===== src/rtl/hack_boot_loader.sv =====
// Boot sequencer for the Hack CPU: receives a length-prefixed program image over a byte
// stream, writes it into instruction ROM, verifies an 8-bit checksum, then releases CPU reset.
module hack_boot_loader #(
   parameter int unsigned ROM_DEPTH = 32768,
   parameter bit          AUTO_BOOT = 1'b1
) (
   input  logic        clk,
   input  logic        reset_n,
   input  logic        start,
   input  logic [7:0]  in_data,
   input  logic        in_valid,
   output logic        in_ready,
   output logic        rom_we,
   output logic [14:0] rom_addr,
   output logic [15:0] rom_data,
   output logic        cpu_reset,
   output logic        busy,
   output logic        done,
   output logic        error,
   output logic [15:0] words_loaded
);

   localparam int unsigned BYTE_W = 8;
   localparam int unsigned ADDR_W = 15;
   localparam int unsigned WORD_W = 16;

   typedef enum logic [2:0] {
      ST_IDLE, ST_LEN_HI, ST_LEN_LO, ST_DATA_HI, ST_DATA_LO, ST_CSUM, ST_RUN, ST_ERROR
   } state_e;

   localparam state_e RESET_STATE = AUTO_BOOT ? ST_LEN_HI : ST_IDLE;

   state_e              state_q, state_d;
   logic [BYTE_W-1:0]   byte_hi_q, byte_hi_d;
   logic [BYTE_W-1:0]   sum_q, sum_d;
   logic [WORD_W-1:0]   len_q, len_d;
   logic [WORD_W-1:0]   wl_q, wl_d;
   logic                rom_we_q, rom_we_d;
   logic [ADDR_W-1:0]   rom_addr_q, rom_addr_d;
   logic [WORD_W-1:0]   rom_data_q, rom_data_d;
   logic                cpu_reset_q, cpu_reset_d;
   logic                busy_q, busy_d;
   logic                done_q, done_d;
   logic                error_q, error_d;
   logic                accept;

   assign in_ready = (state_q == ST_LEN_HI) || (state_q == ST_LEN_LO) ||
                     (state_q == ST_DATA_HI) || (state_q == ST_DATA_LO) ||
                     (state_q == ST_CSUM);
   assign accept   = in_valid && in_ready;

   // Next-state, datapath and registered status decode
   always_comb begin
      state_d     = state_q;
      byte_hi_d   = byte_hi_q;
      sum_d       = sum_q;
      len_d       = len_q;
      wl_d        = wl_q;
      rom_we_d    = 1'b0;
      rom_addr_d  = rom_addr_q;
      rom_data_d  = rom_data_q;
      cpu_reset_d = 1'b0;
      busy_d      = 1'b0;
      done_d      = 1'b0;
      error_d     = 1'b0;

      // Every accepted byte except the checksum itself feeds the running sum
      if (accept && (state_q != ST_CSUM)) begin
         sum_d = sum_q + in_data;
      end

      case (state_q)
         ST_IDLE, ST_RUN, ST_ERROR: begin
            if (start) begin
               state_d = ST_LEN_HI;
               sum_d   = '0;
               wl_d    = '0;
            end
         end
         ST_LEN_HI: begin
            if (accept) begin
               byte_hi_d = in_data;
               state_d   = ST_LEN_LO;
            end
         end
         ST_LEN_LO: begin
            if (accept) begin
               len_d = {byte_hi_q, in_data};
               if (32'(len_d) > ROM_DEPTH) begin
                  state_d = ST_ERROR;
               end else if (len_d == '0) begin
                  state_d = ST_CSUM;
               end else begin
                  state_d = ST_DATA_HI;
               end
            end
         end
         ST_DATA_HI: begin
            if (accept) begin
               byte_hi_d = in_data;
               state_d   = ST_DATA_LO;
            end
         end
         ST_DATA_LO: begin
            if (accept) begin
               rom_we_d   = 1'b1;
               rom_addr_d = wl_q[ADDR_W-1:0];
               rom_data_d = {byte_hi_q, in_data};
               wl_d       = wl_q + WORD_W'(1);
               state_d    = (wl_d == len_q) ? ST_CSUM : ST_DATA_HI;
            end
         end
         ST_CSUM: begin
            if (accept) begin
               state_d = (in_data == sum_q) ? ST_RUN : ST_ERROR;
            end
         end
         default: state_d = state_q;
      endcase

      case (state_d)
         ST_IDLE: ;
         ST_RUN:  done_d = 1'b1;
         ST_ERROR: begin
            cpu_reset_d = 1'b1;
            error_d     = 1'b1;
         end
         default: begin
            cpu_reset_d = 1'b1;
            busy_d      = 1'b1;
         end
      endcase
   end

   always_ff @(posedge clk or negedge reset_n) begin
      if (!reset_n) begin
         state_q     <= RESET_STATE;
         byte_hi_q   <= '0;
         sum_q       <= '0;
         len_q       <= '0;
         wl_q        <= '0;
         rom_we_q    <= 1'b0;
         rom_addr_q  <= '0;
         rom_data_q  <= '0;
         cpu_reset_q <= AUTO_BOOT;
         busy_q      <= AUTO_BOOT;
         done_q      <= 1'b0;
         error_q     <= 1'b0;
      end else begin
         state_q     <= state_d;
         byte_hi_q   <= byte_hi_d;
         sum_q       <= sum_d;
         len_q       <= len_d;
         wl_q        <= wl_d;
         rom_we_q    <= rom_we_d;
         rom_addr_q  <= rom_addr_d;
         rom_data_q  <= rom_data_d;
         cpu_reset_q <= cpu_reset_d;
         busy_q      <= busy_d;
         done_q      <= done_d;
         error_q     <= error_d;
      end
   end

   assign rom_we       = rom_we_q;
   assign rom_addr     = rom_addr_q;
   assign rom_data     = rom_data_q;
   assign cpu_reset    = cpu_reset_q;
   assign busy         = busy_q;
   assign done         = done_q;
   assign error        = error_q;
   assign words_loaded = wl_q;

endmodule


===== config.mk =====
export PLATFORM = ihp-sg13g2
export DESIGN_NAME = hack_boot_loader
export DESIGN_NICKNAME = d
export VERILOG_FILES = /design/src/rtl/hack_boot_loader.sv
export SDC_FILE = /design/constraint.sdc
export NUM_CORES = 1
export LEC_CHECK = 0
export ABC_CLOCK_PERIOD_IN_PS = 2200
export BUFFER_PORTS_ARGS = -buffer_cell sg13g2_buf_2
export CORE_UTILIZATION = 50
export DETAILED_ROUTE_END_ITERATION = 12
export PLACE_DENSITY = 0.73
export SETUP_SLACK_MARGIN = 0.02
export SYNTH_ARGS = -nofsm -noshare
export SYNTH_HDL_FRONTEND = slang
export SYNTH_SLANG_ARGS = --single-unit
export TNS_END_PERCENT = 100

===== constraint.sdc =====
create_clock -name clk -period 2.2 [get_ports clk]
set_clock_uncertainty 0.2 [all_clocks]
set_input_delay 0.44 -clock clk [delete_from_list [all_inputs] [get_ports clk]]
set_output_delay 0.44 -clock clk [all_outputs]
set_load 0.01 [all_outputs]

* After elaboration in Yosys (flattened, before gate mapping)
Index checks and enable logic that the tools add are counted.
** Storage, ports and cells
- Register bits after elaboration :: 87
** Operators by class
- Add/subtract/negate cells :: 2
- $lt $le $gt $ge :: 1
- Equality and inequality tests :: 14
- Mux-type cells :: 23
- Reductions and logical operators :: 18
** Operator list (number)
- 16-bit 2-to-1 mux :: 2
- 16-bit one-hot mux with 2 select lines :: 1
- 3-bit 2-to-1 mux :: 9
- 8-bit 2-to-1 mux :: 3
- 3-bit equality test, second input constant :: 6
- 3-bit one-hot mux with 6 select lines :: 1
- 16-bit by 1-bit adder with 16-bit output, second input constant :: 1
- 16-bit equality test :: 1
- 16-bit greater-than comparator, second input constant :: 1
- 16-bit logical NOT :: 1
- 8-bit adder :: 1
- 8-bit equality test :: 1
- 1-bit 2-to-1 mux :: 7
- 3-bit by 2-bit equality test with 1-bit output, second input constant :: 2
- 3-bit logical NOT :: 2
- 2-bit AND reduction :: 3
- 3-bit OR reduction :: 2
- 1-bit logical OR :: 4
- 2-bit != test, second input constant :: 2
- 2-bit OR reduction :: 2
- 3-bit by 1-bit equality test with 1-bit output, second input constant :: 1
- 3-bit != test, second input constant :: 1
- 3-bit AND reduction :: 1
- 1-bit logical AND :: 2
- 2-bit nonzero test :: 1

* Longest topological paths before layout
Gate-level depths: netlist of run 1.
- Depth after elaboration :: 11
- Mapped depth :: 10

* Worst setup path after synthesis of run 1
OpenSTA, ideal clock, no wires.
- Path type :: input -> register
- From :: in in_data[1]
- To :: reg sum_q[6]
- Library setup time :: 120 ps
- Arrival :: 1437 ps
- Required time :: 1880 ps
- Setup slack :: 443 ps
- Cell stages on the path :: 8
- Path through :: buf_1 or2_1 a221oi_1 nor4_2 a221oi_1 or4_1 a21oi_1 nand2b_1
** Between the ends
- Longest elaborated chain between the ends :: 4
** Ends and longest elaborated chain
- start, declared :: RTL line 10 : input logic [7:0] in_data,
- 8-bit adder (*) :: RTL line 69 : sum_d = sum_q + in_data;
- 8-bit 2-to-1 mux (*) :: RTL line 68 : if (accept && (state_q != ST_CSUM)) begin
- 8-bit 2-to-1 mux :: RTL line 74 : if (start) begin
- 8-bit 2-to-1 mux (*) :: RTL line 72 : case (state_q)
- named net sum_d[6] :: RTL line 35 : logic [BYTE_W-1:0] sum_q, sum_d;
- end signal, assigned :: RTL line 152 : sum_q <= sum_d;
- end, declared :: RTL line 35
The timed path passes the listed nets; every way through them passes the cells marked *.
A chain may end at the register's enable or synchronous reset.

* Worst setup path in the final report of run 1
- From :: reg wl_q[2] (netlist: words_loaded[2])
- To :: reg state_q[2]
** Between the ends
- Longest elaborated chain between the ends :: 5
** Ends and longest elaborated chain
- start, declared :: RTL line 37 : logic [WORD_W-1:0] wl_q, wl_d;
- start signal, assigned :: RTL line 154 : wl_q <= wl_d;
- 16-bit by 1-bit adder with 16-bit output :: RTL line 109 : wl_d = wl_q + WORD_W'(1);
- 16-bit equality test :: RTL line 110 : state_d = (wl_d == len_q) ? ST_CSUM : ST_DATA_HI;
- 3-bit 2-to-1 mux :: RTL line 110
- 3-bit 2-to-1 mux :: RTL line 105 : if (accept) begin
- 3-bit one-hot mux with 6 select lines :: RTL line 72
- named net state_d[2] :: RTL line 33 : state_e state_q, state_d;
- end signal, assigned :: RTL line 150 : state_q <= state_d;
- end, declared :: RTL line 33
The timed path passes the listed nets, and every way through them passes these cells.

==> out/qor.yml, run 1 <==
floorplanning:
  coreArea_mm2: 0.0167
  rows: 34
  nWellTaps: 0
  num_io_pins: 65
  die-area_mm2: 0.0273
  initial_core_util: 0.508
  die_w_um: 165
  die_h_um: 165
clock_tree:
  h-tree-depth: 4
  clkTransAtPathRegs_ns: 0.03
  cts_root_buffer: "buf_4"
  hold_buffers: 0
  cts.sink_count: 87
  cts_tree: "built"
  cts_made_buffers: 17
  cts_max_path_buffers: 2
  clk_latency_ns: 0.33
  cts_resized: 0
  cts_setup_buffers: 0
synth:
  synth_top_flop_cell: "dfrbpq_1"
  yosysTopAreaCell: "dfrbpq_1"
  yosysTopAreaCellShare: 0.504
  seq_area_frac_synth: 0.504
  syn_nets: 482
  syn-cell-area_mm2: 0.00846
  synthMostInstantiatedCell: "dfrbpq_1"
  ys_types: 30
  avgSynthCellArea_um2: 18.0
  synth.yosys.warnings: 1
  synthTopCellsByCount: "dfrbpq_1, mux2_1, o21ai_1, buf_1, nand2_1"
  syn_inst: 470
  yosys-top-cells-area: "dfrbpq_1, mux2_1, o21ai_1"
  ys_ff_latch: 87
routing:
  vias: 3535
  drt_wl_total_um: 14500
  drt-metal2-wl_um: 7660
  dr_wl_metal4_um: 488
  metal3_length_um: 6370
  drt-initial-drc-count: 192
  antenna_left: 0
  route.detailed.wl_per_inst_um: 26.2
  drt_first_pass_iters: 4
  drc: 0
  avgViaCountPerCell: 6.39
placed_design:
  io_buffers: 64
  placedInstanceArea_mm2: 0.00890
  dp_cells: 527
  dp_hpwl_um: 11100
  gp_congestion: 0.482
  place_ws_ns: 0.234
setup_path:
  endpoint: "state_q[2]$_DFF_PN0_"
  startpoint_type: "flop"
  reg2reg_to: "state_q[2]$_DFF_PN0_"
  r2r_slack_ns: 0.25
  cp_max_fo: 8
  reg2reg_from: "words_loaded[2]$_DFFE_PN0P_"
  r2r_cells: 8
  cp.arrival_ns: 1.96
  crit_path_start: "words_loaded[2]$_DFFE_PN0P_"
  path_class: "reg -> reg"
  endpoint_kind: "flop"
  crit_required_ns: 2.21
job:
  cap_viol_max_count: 0
grt:
  grt_pass1_wl_um: 23200
  grt_max_degree: 17
  globalRoute.totalOverflow: 0
  grt_pass1_vias: 3583
  grt_usage: 0.0746
  grt_antenna_before_repair: 0
cells_and_area:
  nNetsFinal: 558
  drive_gt1_frac: 0.156
  design_area_mm2: 0.00934
  final_util: 0.561
  fillers: 879
  fin_cells: 553
  area_growth_pct: 10.4
  num_antenna_cells: 0
timing:
  rsz0062_at_grt: "false"
  relSlewSlack: 0.812
  drv_slew: 0
  max_freq_ghz: 0.512
  worst_slack_ns: 0.248
  final_hold_viol_count: 0
  fanout_violations: 1
  final.period_utilization: 0.887
  fin_setup_tns_ns: 0
  report.final.setup_viol: 0
  worst_pin_slew_ns: 0.472
  final.min_clock_period_ns: 1.95
  fin_hold_ws_ns: 0.0817
power:
  p_switching_mw: 1.33
  vdd_ir_drop_max_mv: 5.85
  p_sw_frac: 0.245
  leakage_nw: 515
  finalPower_mw: 5.43
  powerDensity_mw_per_mm2: 582
  intPower_mw: 4.10
  clkPwrFrac: 0.177
  power_frac_seq: 0.577
  p_comb_frac: 0.246
outcome:
  failed_checks: "max-fanout violations"
  status: "finished, violations left"
hold_path:
  hp-class: "reg -> reg"
worst min-delay path by stage:
stage	depth (start not counted)	slack, ns	end	startpoint
after floorplan	2	0.08	len_q[13]$_DFFE_PN0P_	byte_hi_q[5]$_DFFE_PN0P_
after global placement	2	0.07	rom_data[7]$_DFFE_PN0P_	rom_data[7]$_DFFE_PN0P_
after detailed placement	2	0.08	rom_addr[10]$_DFFE_PN0P_	rom_addr[10]$_DFFE_PN0P_
after CTS	2	0.09	rom_addr[10]$_DFFE_PN0P_	rom_addr[10]$_DFFE_PN0P_
after global routing	1	0.09	busy$_DFF_PN1_	reset_n
final	2	0.08	rom_addr[10]$_DFFE_PN0P_	rom_addr[10]$_DFFE_PN0P_
registers in the layout, indices dropped and copies added, names as in the netlist:
register and count:
cpu_reset 1, len_q 16, done 1, rom_we 1, sum_q 8, state_q 3, error 1, words_loaded 16
byte_hi_q 8, rom_data 16, busy 1, rom_addr 15
power groups by stage:
stage               clock (mW)  sequential [mW]  combinational, mW
floorplan                    0             3.06               1.01
global placement             0             3.14               1.30
detailed placement           0             3.16               1.33
CTS                      0.984             3.14               1.35
global route              1.05             3.19               1.49
finish                   0.963             3.13               1.34
critical path, stage by stage, from the launching register on:
cell and delay (ns):
dfrbpq_1 0.27, and4_1 0.27, and3_2 0.22, buf_1 0.15, nand4_1 0.23, xnor2_1 0.13, o21ai_1 0.08, nor4_2 0.13
a21o_1 0.14
cells by family (layout without fill, tap and decap cells):
logic type      Yosys count  count (layout)  synth area share
buf+inv                  67             150            0.0654
compound gates           92              92             0.105
flops                    87              87             0.504
mux                      55              55             0.118
simple gates            137             137             0.154
xor+xnor                 32              32            0.0549
placed cells by master (no fill, tap or decap), types with 3 or more instances in the layout:
master / n
and3_1: 6
and4_1: 5
nand4_1: 10
xor2_1: 12
a21oi_1: 25
buf_1: 44
xnor2_1: 20
or4_1: 3
buf_8: 16
mux2_1: 55
nor2b_1: 4
or2_1: 9
dfrbpq_1: 87
buf_2: 65
nand2b_1: 10
o21ai_1: 55
nor3_1: 8
a221oi_1: 5
or3_1: 3
and2_1: 13
inv_1: 24
nor4_1: 4
a21o_1: 6
nand2_1: 27
nand3_1: 10
nor2_1: 19
routing by layer:
layer   vias to the layer above  global-route usage  part of all wire
Metal1                     1840                   -                 -
Metal2                     1622               0.192              0.53
Metal3                       73               0.113              0.44
Metal4                        0             0.00338             0.034
Metal5                        -                   0                 0
cell type report:
type	instances	area, um2	area share
Sequential cell	87	4260	0.456
Multi-Input combinational cell	316	3650	0.391
Timing Repair Buffer	109	909	0.0973
Clock buffer	17	392	0.0419
Inverter	15	81.6	0.00874
Clock inverter	9	49.0	0.00524
Power figures use the tool's default switching activity.
==> run 2, diff against run 1 <==
Settings changed: ABC_AREA set to 1, PLACE_DENSITY 0.73 to 0.74.
==> out/qor.yml, run 2 <==
setup_path:
  critPathMaxStageDelay_ns: 0.20  # -0.07 ns
  r2r_cells: 23  # +15
  cp.arrival_ns: 2.24  # +0.28 ns
  path_cells: "nand3_1, buf_2, nand2_2, nand2_2, buf_1, buf_1, buf_1, buf_1, buf_1, buf_1, buf_1, buf_1, buf_1, buf_1, buf_1, buf_1, buf_1, buf_1, buf_1, buf_2, buf_1, buf_1, o21ai_1"
  crit_required_ns: 2.21  # about the same
  reg2reg_from: "words_loaded[0]$_DFFE_PN0P_"
  cpMostUsedCell: "buf_1"
  reg2reg_to: "words_loaded[3]$_DFFE_PN0P_"
  cp_max_fo: 2  # -6
  slowest_stage: "dfrbpq_2"
  r2r_slack_ns: -0.04  # -0.28 ns
  path_class: "reg -> reg"
  startpoint_type: "flop"
  endpoint_kind: "flop"
power:
  p_switching_mw: 1.56  # +17%
  leakage_nw: 411  # -20%
  clkPwrFrac: 0.170  # -0.007
  p_sw_frac: 0.271  # +0.0260
  vdd_ir_drop_max_mv: 7.51  # +28%
  intPower_mw: 4.18  # +2.0%
  power_frac_seq: 0.562  # -0.015
  powerDensity_mw_per_mm2: 622  # +6.9%
  p_comb_frac: 0.269  # +0.023
timing:
  relSlewSlack: 0.870  # +0.0582
  fanout_violations: 1  # unchanged
  worst_pin_slew_ns: 0.326  # -0.146 ns
  worst_slack_ns: -0.0360  # -0.284 ns
  final.period_utilization: 1.02  # +0.129
  final_hold_viol_count: 0  # unchanged
  fin_hold_ws_ns: 0.0772  # -0.00448 ns
  rsz0062_at_grt: "true"
  report.final.setup_viol: 1  # +1
  drv_slew: 0  # unchanged
  final.min_clock_period_ns: 2.24  # +0.284 ns
  max_freq_ghz: 0.447  # -13%
clock_tree:
  h-tree-depth: 4  # unchanged
  cts_tree: "built"
  cts_max_path_buffers: 2  # unchanged
  cts_root_buffer: "buf_4"
  cts.sink_count: 87  # unchanged
  clk_latency_ns: 0.34  # about the same
  clkTransAtPathRegs_ns: 0.04  # about the same
  cts_made_buffers: 17  # unchanged
  hold_buffers: 0  # unchanged
grt:
  globalRoute.totalOverflow: 0  # unchanged
  grt_antenna_before_repair: 0  # unchanged
  grt_usage: 0.0822  # +0.00756
  grt_pass1_wl_um: 24100  # +3.8%
  grt_max_degree: 17  # unchanged
  grt_pass1_vias: 3773  # +5.3%
floorplanning:
  die_w_um: 159  # -3.4%
  die_h_um: 159  # -3.4%
  nWellTaps: 0  # unchanged
  coreArea_mm2: 0.0150  # -10%
  num_io_pins: 65  # unchanged
  initial_core_util: 0.517  # +0.00855
  die-area_mm2: 0.0254  # -6.8%
  rows: 32  # -5.9%
placed_design:
  io_buffers: 64  # unchanged
  place_ws_ns: -0.136  # -0.370 ns
  dp_cells: 595  # +13%
  gp_congestion: 0.493  # +2.1%
  placedInstanceArea_mm2: 0.00847  # -4.9%
  dp_hpwl_um: 11300  # +1.8%
synth:
  yosys-top-cells-area: "dfrbpq_1, nand2_1, o21ai_1"
  yosysTopAreaCellShare: 0.551  # +0.0471
  synth_top_flop_cell: "dfrbpq_1"
  avgSynthCellArea_um2: 15.4  # -14%
  synth.yosys.warnings: 1  # unchanged
  yosysTopAreaCell: "dfrbpq_1"
  syn-cell-area_mm2: 0.00774  # -8.6%
  synthMostInstantiatedCell: "nand2_1"
  ys_types: 23  # -23%
  seq_area_frac_synth: 0.551  # +0.0471
  synthTopCellsByCount: "nand2_1, dfrbpq_1, inv_1, nor2_1, o21ai_1"
  syn_nets: 514  # +6.6%
  ys_ff_latch: 87  # unchanged
  syn_inst: 502  # +6.8%
cells_and_area:
  nNetsFinal: 651  # +17%
  area_growth_pct: 19.3
  layout_common_cells: "dfrbpq_1, nand2_1, inv_1, buf_2, buf_1"
  multi_input_area_mm2: 0.00299  # -18%
  layout_commonest_cell: "dfrbpq_1"
  fillers: 781  # -11%
  num_antenna_cells: 0  # unchanged
  fin_cells: 646  # +17%
  design_area_mm2: 0.00923  # -1.2%
  seqCellArea_mm2: 0.00427  # +0.13%
  drive_gt1_frac: 0.197  # +0.0411
routing:
  drt_wl_total_um: 15200  # +4.7%
  avgViaCountPerCell: 5.86  # -8.4%
  drt_first_pass_iters: 4  # unchanged
  dr_wl_metal4_um: 786  # +61%
  drt-initial-drc-count: 254  # +32%
  route.detailed.wl_per_inst_um: 23.5  # -10%
  drc: 0  # unchanged
  antenna_left: 0  # unchanged
  vias: 3784  # +7.0%
  drt-metal2-wl_um: 8110  # +5.9%
  metal3_length_um: 6300  # -1.1%
hold_path:
  hold_start: "start"
  hp-class: "in -> reg"
  min_to: "sum_q[2]$_DFF_PN0_"
  whs_path_depth: 2  # unchanged
outcome:
  failed_checks: "max-fanout violations, negative setup slack"
  status: "finished, violations left"
job:
  cap_viol_max_count: 0  # unchanged
-- run 2: layout make-up --
| class | count | share of cell area |
|---|---|---|
| Clock buffer | 17 | 0.0424 |
| Inverter | 69 | 0.0409 |
| Timing Repair Buffer | 136 | 0.126 |
| Clock inverter | 9 | 0.00531 |
| Sequential cell | 87 | 0.462 |
| Multi-Input combinational cell | 328 | 0.323 |
-- run 2: cell families (layout without fill, tap and decap cells) --
group / after synthesis / count (layout) / share of synthesized area
XOR/XNOR: 24 / 24 / 0.0450
AO/OA/AOI/OAI: 99 / 99 / 0.118
flip-flops: 87 / 87 / 0.551
AND/OR/NAND/NOR: 205 / 205 / 0.213
buffers and inverters: 87 / 231 / 0.0734
-- run 2: worst max-delay path by stage --
stage,slack (ns),start,depth (start not counted),to
2_1_floorplan,0.11,words_loaded[0]$_DFFE_PN0P_,20,cpu_reset$_DFF_PN1_
3_3_place_gp,0.01,words_loaded[0]$_DFFE_PN0P_,20,cpu_reset$_DFF_PN1_
3_5_place_dp,-0.14,words_loaded[0]$_DFFE_PN0P_,21,cpu_reset$_DFF_PN1_
4_1_cts,0.03,words_loaded[0]$_DFFE_PN0P_,22,cpu_reset$_DFF_PN1_
5_1_grt,-0.20,words_loaded[0]$_DFFE_PN0P_,19,cpu_reset$_DFF_PN1_
6_report,-0.04,words_loaded[0]$_DFFE_PN0P_,23,words_loaded[3]$_DFFE_PN0P_
-- run 2: per-layer routing --
metal | GRT usage | vias up | part of all wire
Metal5 | 0 | - | 0
Metal4 | 0.00622 | 0 | 0.052
Metal3 | 0.121 | 117 | 0.41
Metal2 | 0.214 | 1700 | 0.53
Metal1 | - | 1967 | -
-- run 2: power by group through the flow --
stage	logic (mW)	clock network (mW)	registers, mW
finish	1.54	0.974	3.23
global route	1.75	1.05	3.28
CTS	1.53	0.990	3.23
detailed placement	1.50	0	3.25
global placement	1.46	0	3.23
floorplan	0.921	0	3.25
-- run 2: per-stage QoR --
step / power [mW] / utilization / setup TNS [ns]
after global placement: 4.70 / 0.565 / 0
after CTS: 5.75 / 0.611 / 0
after floorplan: 4.17 / - / 0
after global routing: 6.08 / 0.616 / -0.883
final: 5.74 / 0.616 / -0.0360
after detailed placement: 4.74 / 0.565 / -0.503
-- run 2: critical path: cells and delay by family, from the launching register on --
kind	cells	cell delay (ns)
DFF	1	0.20
and+or+nand+nor	3	0.25
AOI/OAI and AO/OA	1	0.09
buffers and inverters	19	1.36
-- run 2: repair_timing --
item	CTS	global route
setup buffers	24	4
pin swaps	6	5
endpoints found under the setup margin	6	7
gates resized for setup	16	21
==> run 3, diff against run 2 <==
Settings changed: BUFFER_PORTS_ARGS -buffer_cell sg13g2_buf_2 to -buffer_cell sg13g2_buf_4.
==> out/qor.yml, run 3 (same netlist as run 2, synthesis figures left out) <==
placed_design:
  dp_hpwl_um: 11800  # +3.8%
  dp_cells: 597  # +0.34%
  io_buffers: 64  # unchanged
  place_ws_ns: -0.0889  # +0.0475 ns
  placedInstanceArea_mm2: 0.00883  # +4.3%
  gp_congestion: 0.483  # -1.8%
cells_and_area:
  seqCellArea_mm2: 0.00426  # about the same
  design_area_mm2: 0.00941  # +1.9%
  fillers: 773  # -1.0%
  multi_input_area_mm2: 0.00294  # -1.6%
  num_antenna_cells: 0  # unchanged
  drive_gt1_frac: 0.172  # -0.0249
  fin_cells: 635  # -1.7%
  nNetsFinal: 640  # -1.7%
  final_util: 0.628  # +0.0116
  area_growth_pct: 21.5
  layout_common_cells: "nand2_1, dfrbpq_1, inv_1, buf_4, buf_1"
  layout_commonest_cell: "nand2_1"
timing:
  final.period_utilization: 1.02  # +0.00136
  fanout_violations: 1  # unchanged
  final.min_clock_period_ns: 2.24  # +0.00298 ns
  drv_slew: 0  # unchanged
  fin_hold_ws_ns: 0.0770  # -0.000228 ns
  relSlewSlack: 0.910  # +0.0395
  worst_slack_ns: -0.0390  # -0.00298 ns
  report.final.setup_viol: 4  # +3
  worst_pin_slew_ns: 0.227  # -0.0990 ns
  final_hold_viol_count: 0  # unchanged
  fin_setup_tns_ns: -0.107  # -0.0713 ns
  max_freq_ghz: 0.447  # -0.13%
  rsz0062_at_grt: "true"
grt:
  globalRoute.totalOverflow: 0  # unchanged
  grt_usage: 0.0830  # +0.000809
  grt_pass1_wl_um: 24500  # +1.6%
  grt_max_degree: 17  # unchanged
  grt_antenna_before_repair: 0  # unchanged
  grt_pass1_vias: 3774  # +0.027%
routing:
  drc: 0  # unchanged
  drt-initial-drc-count: 243  # -4.3%
  drt_first_pass_iters: 4  # unchanged
  antenna_left: 0  # unchanged
  metal3_length_um: 6290  # about the same
  dr_wl_metal4_um: 573  # -27%
  avgViaCountPerCell: 5.83  # -0.47%
  drt-metal2-wl_um: 8180  # +0.96%
  route.detailed.wl_per_inst_um: 23.7  # +0.91%
  drt_wl_total_um: 15100  # -0.81%
  vias: 3702  # -2.2%
setup_path:
  cp.arrival_ns: 2.25  # about the same
  slowest_stage: "dfrbpq_2"
  crit_path_start: "words_loaded[0]$_DFFE_PN0P_"
  startpoint_type: "flop"
  path_class: "reg -> reg"
  crit_required_ns: 2.22  # about the same
  cp_max_fo: 4  # +2
  critical_path_buf_inv_count: 2  # -17
  path_cells: "nand3_1, nor3_2, nand4_1, buf_1, nor3_2, nand3_1, buf_4, nor3_2, nand3_1, nand2_2, nand2_2, nand2_1, nand3_1, nand2_2, nand2_2, nand2_2, nand2_2, nand3_1, nand2_1"
  reg2reg_from: "words_loaded[0]$_DFFE_PN0P_"
  critPathMaxStageDelay_ns: 0.19  # about the same
  endpoint_kind: "flop"
  cpMostUsedCell: "nand2_2"
  cp_top_family: "simple AND/OR/NAND/NOR gates"
clock_tree:
  hold_buffers: 0  # unchanged
  clk_latency_ns: 0.33  # about the same
  h-tree-depth: 4  # unchanged
  cts_made_buffers: 17  # unchanged
  cts_max_path_buffers: 2  # unchanged
  cts.sink_count: 87  # unchanged
  cts_root_buffer: "buf_4"
  clkTransAtPathRegs_ns: 0.04  # about the same
  cts_tree: "built"
floorplanning:
  die_h_um: 159  # unchanged
  die_w_um: 159  # unchanged
  die-area_mm2: 0.0254  # unchanged
  rows: 32  # unchanged
  coreArea_mm2: 0.0150  # unchanged
  initial_core_util: 0.517  # unchanged
  num_io_pins: 65  # unchanged
  nWellTaps: 0  # unchanged
outcome:
  status: "finished, violations left"
  failed_checks: "max-fanout violations, negative setup slack"
hold_path:
  hp-class: "in -> reg"
  hold_start: "start"
power:
  powerDensity_mw_per_mm2: 623  # +0.24%
  vdd_ir_drop_max_mv: 7.71  # +2.6%
  leakage_nw: 404  # -1.7%
  finalPower_mw: 5.86  # +2.1%
job:
  cap_viol_max_count: 0  # unchanged
run 3: area by class of cell:
| class | instances | share of cell area |
|---|---|---|
| clock buffer | 17 | 0.0417 |
| sequential | 87 | 0.453 |
| clock inverter | 9 | 0.00521 |
| inverter | 69 | 0.0403 |
| multi-input combinational | 328 | 0.312 |
| timing repair buffer | 125 | 0.147 |
run 3: path summary, 6_finish.rpt:
check                                      endpoint  slack (ns)  cells past startpoint
min in group asynchronous           error$_DFF_PN0_        0.27                      2
hold reg to reg            byte_hi_q[1]$_DFFE_PN0P_        0.09                      2
max in group asynchronous  rom_addr[11]$_DFFE_PN0P_        1.12                      4
hold / removal                   sum_q[2]$_DFF_PN0_        0.08                      2
setup / recovery                cpu_reset$_DFF_PN1_       -0.04                     19
setup reg to reg                cpu_reset$_DFF_PN1_       -0.04                     19
run 3: power by group:
| group | total (mW) | internal, mW | switching, mW |
|---|---|---|---|
| Clock | 0.965 | 0.560 | 0.405 |
| Sequential | 3.23 | 2.99 | 0.242 |
| Combinational | 1.67 | 0.762 | 0.906 |
| Total | 5.86 | 4.31 | 1.55 |
run 3: timing repair:
action	CTS	global route
setup buffers	6	6
gates resized for setup	10	3
gates cloned	0	0
endpoints found under the setup margin	4	6
pin swaps	6	5
run 3: per-layer routing:
| metal | GRT usage | part of all wire | vias up |
|---|---|---|---|
| Metal5 | 0 | 0.0012 | - |
| Metal4 | 0 | 0.038 | 2 |
| Metal3 | 0.125 | 0.42 | 99 |
| Metal2 | 0.218 | 0.54 | 1667 |
| Metal1 | - | - | 1934 |
